`src/rtl/ctrl_pkg.sv`:
```
// Shared encodings for the multicycle controller: states, opcode classes,
// opcode constants and the datapath select field values.
package ctrl_pkg;

  typedef enum logic [2:0] {
    S_FETCH  = 3'd0,
    S_DECODE = 3'd1,
    S_EXEC   = 3'd2,
    S_MEM    = 3'd3,
    S_WB     = 3'd4
  } state_t;

  typedef enum logic [2:0] {
    CLS_NONE   = 3'd0,
    CLS_R      = 3'd1,
    CLS_I      = 3'd2,
    CLS_LOAD   = 3'd3,
    CLS_STORE  = 3'd4,
    CLS_BRANCH = 3'd5,
    CLS_JAL    = 3'd6,
    CLS_JALR   = 3'd7
  } op_class_t;

  localparam logic [6:0] OP_R      = 7'b0110011;
  localparam logic [6:0] OP_I      = 7'b0010011;
  localparam logic [6:0] OP_LOAD   = 7'b0000011;
  localparam logic [6:0] OP_STORE  = 7'b0100011;
  localparam logic [6:0] OP_BRANCH = 7'b1100011;
  localparam logic [6:0] OP_JAL    = 7'b1101111;
  localparam logic [6:0] OP_JALR   = 7'b1100111;

  localparam logic [1:0] ALU_ADD   = 2'b00;
  localparam logic [1:0] ALU_SUB   = 2'b01;
  localparam logic [1:0] ALU_RTYPE = 2'b10;
  localparam logic [1:0] ALU_ITYPE = 2'b11;

  localparam logic [1:0] SRCB_RS2  = 2'b00;
  localparam logic [1:0] SRCB_FOUR = 2'b01;
  localparam logic [1:0] SRCB_IMM  = 2'b10;

  localparam logic [1:0] PC_PLUS4  = 2'b00;
  localparam logic [1:0] PC_TARGET = 2'b01;
  localparam logic [1:0] PC_JALR   = 2'b10;

  localparam logic [1:0] WB_ALU    = 2'b00;
  localparam logic [1:0] WB_MEM    = 2'b01;
  localparam logic [1:0] WB_PC4    = 2'b10;

  typedef struct packed {
    logic       mem_read;
    logic       mem_write;
    logic       ir_write;
    logic       pc_write;
    logic       pc_write_cond;
    logic [1:0] pc_src;
    logic       alu_src_a;
    logic [1:0] alu_src_b;
    logic [1:0] alu_op;
    logic [1:0] mem_to_reg;
    logic       reg_write;
    logic       instr_done;
    logic       illegal_op;
  } ctrl_out_t;

endpackage

```
`src/rtl/opcode_class_decode.sv`:
```
// Maps a 7-bit RV32 major opcode to its controller class; unknown opcodes
// report CLS_NONE with o_legal low.
module opcode_class_decode
  import ctrl_pkg::*;
(
  input  logic [6:0] i_opcode,
  output op_class_t  o_class,
  output logic       o_legal
);

  always_comb begin
    o_class = CLS_NONE;
    o_legal = 1'b1;
    case (i_opcode)
      OP_R:      o_class = CLS_R;
      OP_I:      o_class = CLS_I;
      OP_LOAD:   o_class = CLS_LOAD;
      OP_STORE:  o_class = CLS_STORE;
      OP_BRANCH: o_class = CLS_BRANCH;
      OP_JAL:    o_class = CLS_JAL;
      OP_JALR:   o_class = CLS_JALR;
      default:   o_legal = 1'b0;
    endcase
  end

endmodule

```
`src/rtl/multicycle_control.sv`:
```
// Multicycle RV32 control FSM: FETCH, DECODE, EXEC, MEM, WB with memory waits
// and an opcode class latched in DECODE so later opcode changes are ignored.
module multicycle_control
  import ctrl_pkg::*;
(
  input  logic       clk,
  input  logic       reset,
  input  logic [6:0] opcode,
  input  logic       mem_ready,
  output logic       mem_read,
  output logic       mem_write,
  output logic       ir_write,
  output logic       pc_write,
  output logic       pc_write_cond,
  output logic [1:0] pc_src,
  output logic       alu_src_a,
  output logic [1:0] alu_src_b,
  output logic [1:0] alu_op,
  output logic [1:0] mem_to_reg,
  output logic       reg_write,
  output logic       instr_done,
  output logic       illegal_op,
  output logic [2:0] dbg_state
);

  state_t    r_state;
  state_t    w_next;
  op_class_t r_class;
  op_class_t w_dec_class;
  logic      w_dec_legal;
  ctrl_out_t w_out;
  ctrl_out_t w_gated;

  opcode_class_decode u_decode (
    .i_opcode (opcode),
    .o_class  (w_dec_class),
    .o_legal  (w_dec_legal)
  );

  always_ff @(posedge clk or posedge reset) begin
    if (reset) begin
      r_state <= S_FETCH;
      r_class <= CLS_NONE;
    end else begin
      r_state <= w_next;
      if (r_state == S_DECODE) r_class <= w_dec_class;
    end
  end

  // Memory handshake: a request (mem_read/mem_write) stays high every cycle
  // until the cycle mem_ready is high; that cycle completes the transfer.
  always_comb begin
    w_next = r_state;
    w_out  = '0;
    case (r_state)
      S_FETCH: begin
        w_out.mem_read  = 1'b1;
        w_out.alu_src_b = SRCB_FOUR;
        w_out.alu_op    = ALU_ADD;
        if (mem_ready) begin
          w_out.ir_write = 1'b1;
          w_out.pc_write = 1'b1;
          w_out.pc_src   = PC_PLUS4;
          w_next         = S_DECODE;
        end
      end
      S_DECODE: begin
        if (w_dec_legal) begin
          w_next = S_EXEC;
        end else begin
          w_out.illegal_op = 1'b1;
          w_next           = S_FETCH;
        end
      end
      S_EXEC: begin
        w_next = S_FETCH;
        case (r_class)
          CLS_R, CLS_I: begin
            w_out.alu_src_a = 1'b1;
            w_out.alu_src_b = (r_class == CLS_R) ? SRCB_RS2 : SRCB_IMM;
            w_out.alu_op    = (r_class == CLS_R) ? ALU_RTYPE : ALU_ITYPE;
            w_next          = S_WB;
          end
          CLS_LOAD, CLS_STORE: begin
            w_out.alu_src_a = 1'b1;
            w_out.alu_src_b = SRCB_IMM;
            w_out.alu_op    = ALU_ADD;
            w_next          = S_MEM;
          end
          CLS_BRANCH: begin
            w_out.alu_src_a     = 1'b1;
            w_out.alu_src_b     = SRCB_RS2;
            w_out.alu_op        = ALU_SUB;
            w_out.pc_write_cond = 1'b1;
            w_out.pc_src        = PC_TARGET;
            w_out.instr_done    = 1'b1;
          end
          CLS_JAL: begin
            w_out.reg_write  = 1'b1;
            w_out.mem_to_reg = WB_PC4;
            w_out.pc_write   = 1'b1;
            w_out.pc_src     = PC_TARGET;
            w_out.instr_done = 1'b1;
          end
          CLS_JALR: begin
            w_out.reg_write  = 1'b1;
            w_out.mem_to_reg = WB_PC4;
            w_out.pc_write   = 1'b1;
            w_out.pc_src     = PC_JALR;
            w_out.alu_src_a  = 1'b1;
            w_out.alu_src_b  = SRCB_IMM;
            w_out.alu_op     = ALU_ADD;
            w_out.instr_done = 1'b1;
          end
          default: w_next = S_FETCH;
        endcase
      end
      S_MEM: begin
        if (r_class == CLS_STORE) begin
          w_out.mem_write = 1'b1;
          if (mem_ready) begin
            w_out.instr_done = 1'b1;
            w_next           = S_FETCH;
          end
        end else if (r_class == CLS_LOAD) begin
          w_out.mem_read = 1'b1;
          if (mem_ready) w_next = S_WB;
        end else begin
          w_next = S_FETCH;
        end
      end
      S_WB: begin
        w_out.reg_write  = 1'b1;
        w_out.mem_to_reg = (r_class == CLS_LOAD) ? WB_MEM : WB_ALU;
        w_out.instr_done = 1'b1;
        w_next           = S_FETCH;
      end
      default: w_next = S_FETCH;
    endcase
  end

  // Reset forces every output low combinationally, even in the FETCH state.
  assign w_gated       = reset ? '0 : w_out;
  assign mem_read      = w_gated.mem_read;
  assign mem_write     = w_gated.mem_write;
  assign ir_write      = w_gated.ir_write;
  assign pc_write      = w_gated.pc_write;
  assign pc_write_cond = w_gated.pc_write_cond;
  assign pc_src        = w_gated.pc_src;
  assign alu_src_a     = w_gated.alu_src_a;
  assign alu_src_b     = w_gated.alu_src_b;
  assign alu_op        = w_gated.alu_op;
  assign mem_to_reg    = w_gated.mem_to_reg;
  assign reg_write     = w_gated.reg_write;
  assign instr_done    = w_gated.instr_done;
  assign illegal_op    = w_gated.illegal_op;
  assign dbg_state     = r_state;

endmodule

```
`config.mk`:
```
export PLATFORM = asap7
export DESIGN_NAME = multicycle_control
export DESIGN_NICKNAME = d
export VERILOG_FILES = /design/src/rtl/ctrl_pkg.sv /design/src/rtl/opcode_class_decode.sv /design/src/rtl/multicycle_control.sv
export SDC_FILE = /design/constraint.sdc
export NUM_CORES = 1
export LEC_CHECK = 0
export ABC_AREA = 1
export BUFFER_PORTS_ARGS = -buffer_cell BUFx3_ASAP7_75t_R
export CORE_ASPECT_RATIO = 1.4
export CORE_MARGIN = 1
export CORE_UTILIZATION = 35
export CORNER = BC
export DETAILED_ROUTE_END_ITERATION = 8
export GPL_ROUTABILITY_DRIVEN = 0
export PLACE_DENSITY = 0.71
export SETUP_SLACK_MARGIN = 5.0
export SLEW_MARGIN = 20
export SYNTH_ARGS = -nofsm -noshare
export SYNTH_HDL_FRONTEND = slang
export SYNTH_SLANG_ARGS = --single-unit
export TNS_END_PERCENT = 30
```
`constraint.sdc`:
```
# times in ps, capacitances in fF
create_clock -name clk -period 361 [get_ports clk]
set_input_delay 72.2 -clock clk [delete_from_list [all_inputs] [get_ports clk]]
set_output_delay 72.2 -clock clk [all_outputs]
set_load 1 [all_outputs]
```
==> results.cfg <==
[cells_and_area]
fin_nets = 144
diodes = 0
area_growth_pct = 34.92
final_cell_mix = 29 x BUFx3, 14 x NOR2x1, 11 x INVx1
nFillCells = 179
layout_commonest_cell = BUFx3
postLayoutCoreUtil_pct = 50.28
seqCellArea_sq_um = 2.274
drive_above_1_share_pct = 45.45
multi_input_area_sq_um = 8.004

[placement]
dp_hpwl_um = 212.5
numPortBuffers = 29

[setup_path]
worstPathArrival_ps = 193
required_ps = 289
rr_endpoint = dbg_state[0]
crit_path_end = instr_done
crit_fanout = 6
rr_worst_depth = 7
crit_start = dbg_state[0]
reg2reg_from = r_class[1]
cp-end-kind = output port
path_class = flop to output port
reg2reg_setup_slack_ps = 187
start_kind = flop

[status]
status = finished, final reports clean

[hold_path]
worstHoldPathType = flop to flop

[timing]
finalHoldViolCount = 0
skew_ps = 1.833
setup_viol = 0
fin_crit_ps = 264.8
slew_violations = 0
rsz0062_at_grt = no
fmax_ghz = 3.776
slew_headroom_pct = 76.93
worst_pin_slew_ps = 73.84
final.setup.tns_ps = 0
fin_crit_sh_pct = 73.35

[cts]
clk_latency_ps = 27
ctsResizeCount = 0
cts_root_buffer = BUFx2
tritoncts = built
cts.path.max_buffers = 2
htreeDepth = 1
ctsHoldBuffers = 0
cts_setup_buffers = 0
cts_made_buffers = 3
cts.sinks = 6
cts.clk_slew.worst_paths_ps = 10

[floorplan]
die_h_um = 8.812
num_rows = 24
core_region_area_sq_um = 31.14
io_pins = 30
dieArea_sq_um = 60.50
start_util_pct = 37.27
die_x_um = 6.866

[drt]
final_antenna_net_count = 0
drt-initial-drc-count = 18
wl_per_cell_um = 1.283
route.detailed.drc = 0
via_count = 907
finalWirelength_um = 231
dr.pass1.iters = 2
vias_per_cell = 5.039

[synthesis]
synth.yosys.seq_area_share_pct = 19.60
syn-cell-area_sq_um = 11.61
ys_ff_latch = 6
yosysWarnings = 1
syn_avg_cell_area_sq_um = 0.1184
synth_cell_types = 28
syn-instance-count = 98

[power_and_ir_drop]
powerDensity_mw_per_mm2 = 14250
finalPower_uw = 223.2
p_leak_nw = 9.379
max-vdd-ir-drop_v = 0.005034

[global_routing]
busiest_layer = M3
grt_max_degree = 11
first_global_vias = 965
grt.m2_usage_pct = 8.106
grt_first_pass_wirelength_um = 402
use_m4_pct = 2.547
m3_usage_pct = 12.54
grt.total_usage_pct = 5.027
overflow = 0

[flow_run]
drv_cap = 0
[registers in the layout, summed over array words and instances (netlist names)]
register   cells
dbg_state      3
r_class        3
[layer usage]
layer	routed length, um	vias to the layer above	share of wire, %
M1	-	373	-
M2	71	479	31
M3	134	40	58
M4	16	15	6.9
M5	7	0	3.0
M6	0	0	0
M7	0	-	0
[synthesized netlist by cell type, drive strengths merged]
library cell,number,area (sq um)
AND2,7,0.6124
AND3,10,1.108
AND4,1,0.1166
AO21,2,0.1895
AO22,1,0.1312
AOI21,6,0.6998
AOI22,2,0.2916
BUF,3,0.3208
DFFASRHQN,6,2.274
INV,17,0.9623
NAND2,10,1.108
NAND3,5,0.9331
NOR2,17,1.662
NOR3,2,0.3208
OA21,1,0.1021
OAI21,4,0.4666
OR2,2,0.1750
OR3,1,0.08748
TIEHI,1,0.04374
[cells by family after synthesis]
group                  after synthesis  synth area share, %
and+or+nand+nor                     55                52.76
DFF                                  6                19.60
buffers and inverters               20                11.06
AOI/OAI and AO/OA                   16                16.21
other                                1               0.3769
[final cells by class]
type / count / area share (%)
Clock buffer: 3 / 1.397
Inverter: 17 / 6.145
Multi-Input combinational cell: 71 / 51.12
Sequential cell: 6 / 14.53
Tap cell: 48 / 8.939
Tie cell: 6 / 1.676
Timing Repair Buffer: 29 / 16.20
[critical path, cell delays in order, from the launching register on]
cell and delay, ps:
DFFASRHQNx1 65, AND3x4 35, NAND2x2 13, NOR2x2 14
NAND2x1 15, OAI21x1 9, BUFx3 14
[through the flow]
stage	instance area (sq um)	hold slack, ps	instances	worst slack, ps
after detailed placement	15.44	56.27	177	107.1
after floorplan	11.82	52.90	103	130.2
after global placement	15.44	55.60	177	110.0
final	15.66	56.29	180	96.19
after CTS	15.66	56.59	180	96.61
after global routing	15.66	57.48	180	89.29
[how the worst min path moves through the flow]
| stage | slack (ps) | startpoint | endpoint | cells past startpoint |
|---|---|---|---|---|
| 2_1_floorplan | 53 | r_class[2] | r_class[2] | 2 |
| 3_3_place_gp | 56 | r_class[1] | r_class[1] | 1 |
| 3_5_place_dp | 56 | r_class[1] | r_class[1] | 1 |
| 4_1_cts | 57 | r_class[1] | r_class[1] | 1 |
| 5_1_grt | 57 | r_class[1] | r_class[1] | 1 |
| 6_report | 56 | r_class[1] | r_class[1] | 1 |
[where the power goes]
part	total, mW	internal [mW]	switching, mW
Clock	0.0197	0.0110	0.00869
Sequential	0.0641	0.0358	0.0283
Combinational	0.139	0.0581	0.0812
(Power assumes the default switching activity.)
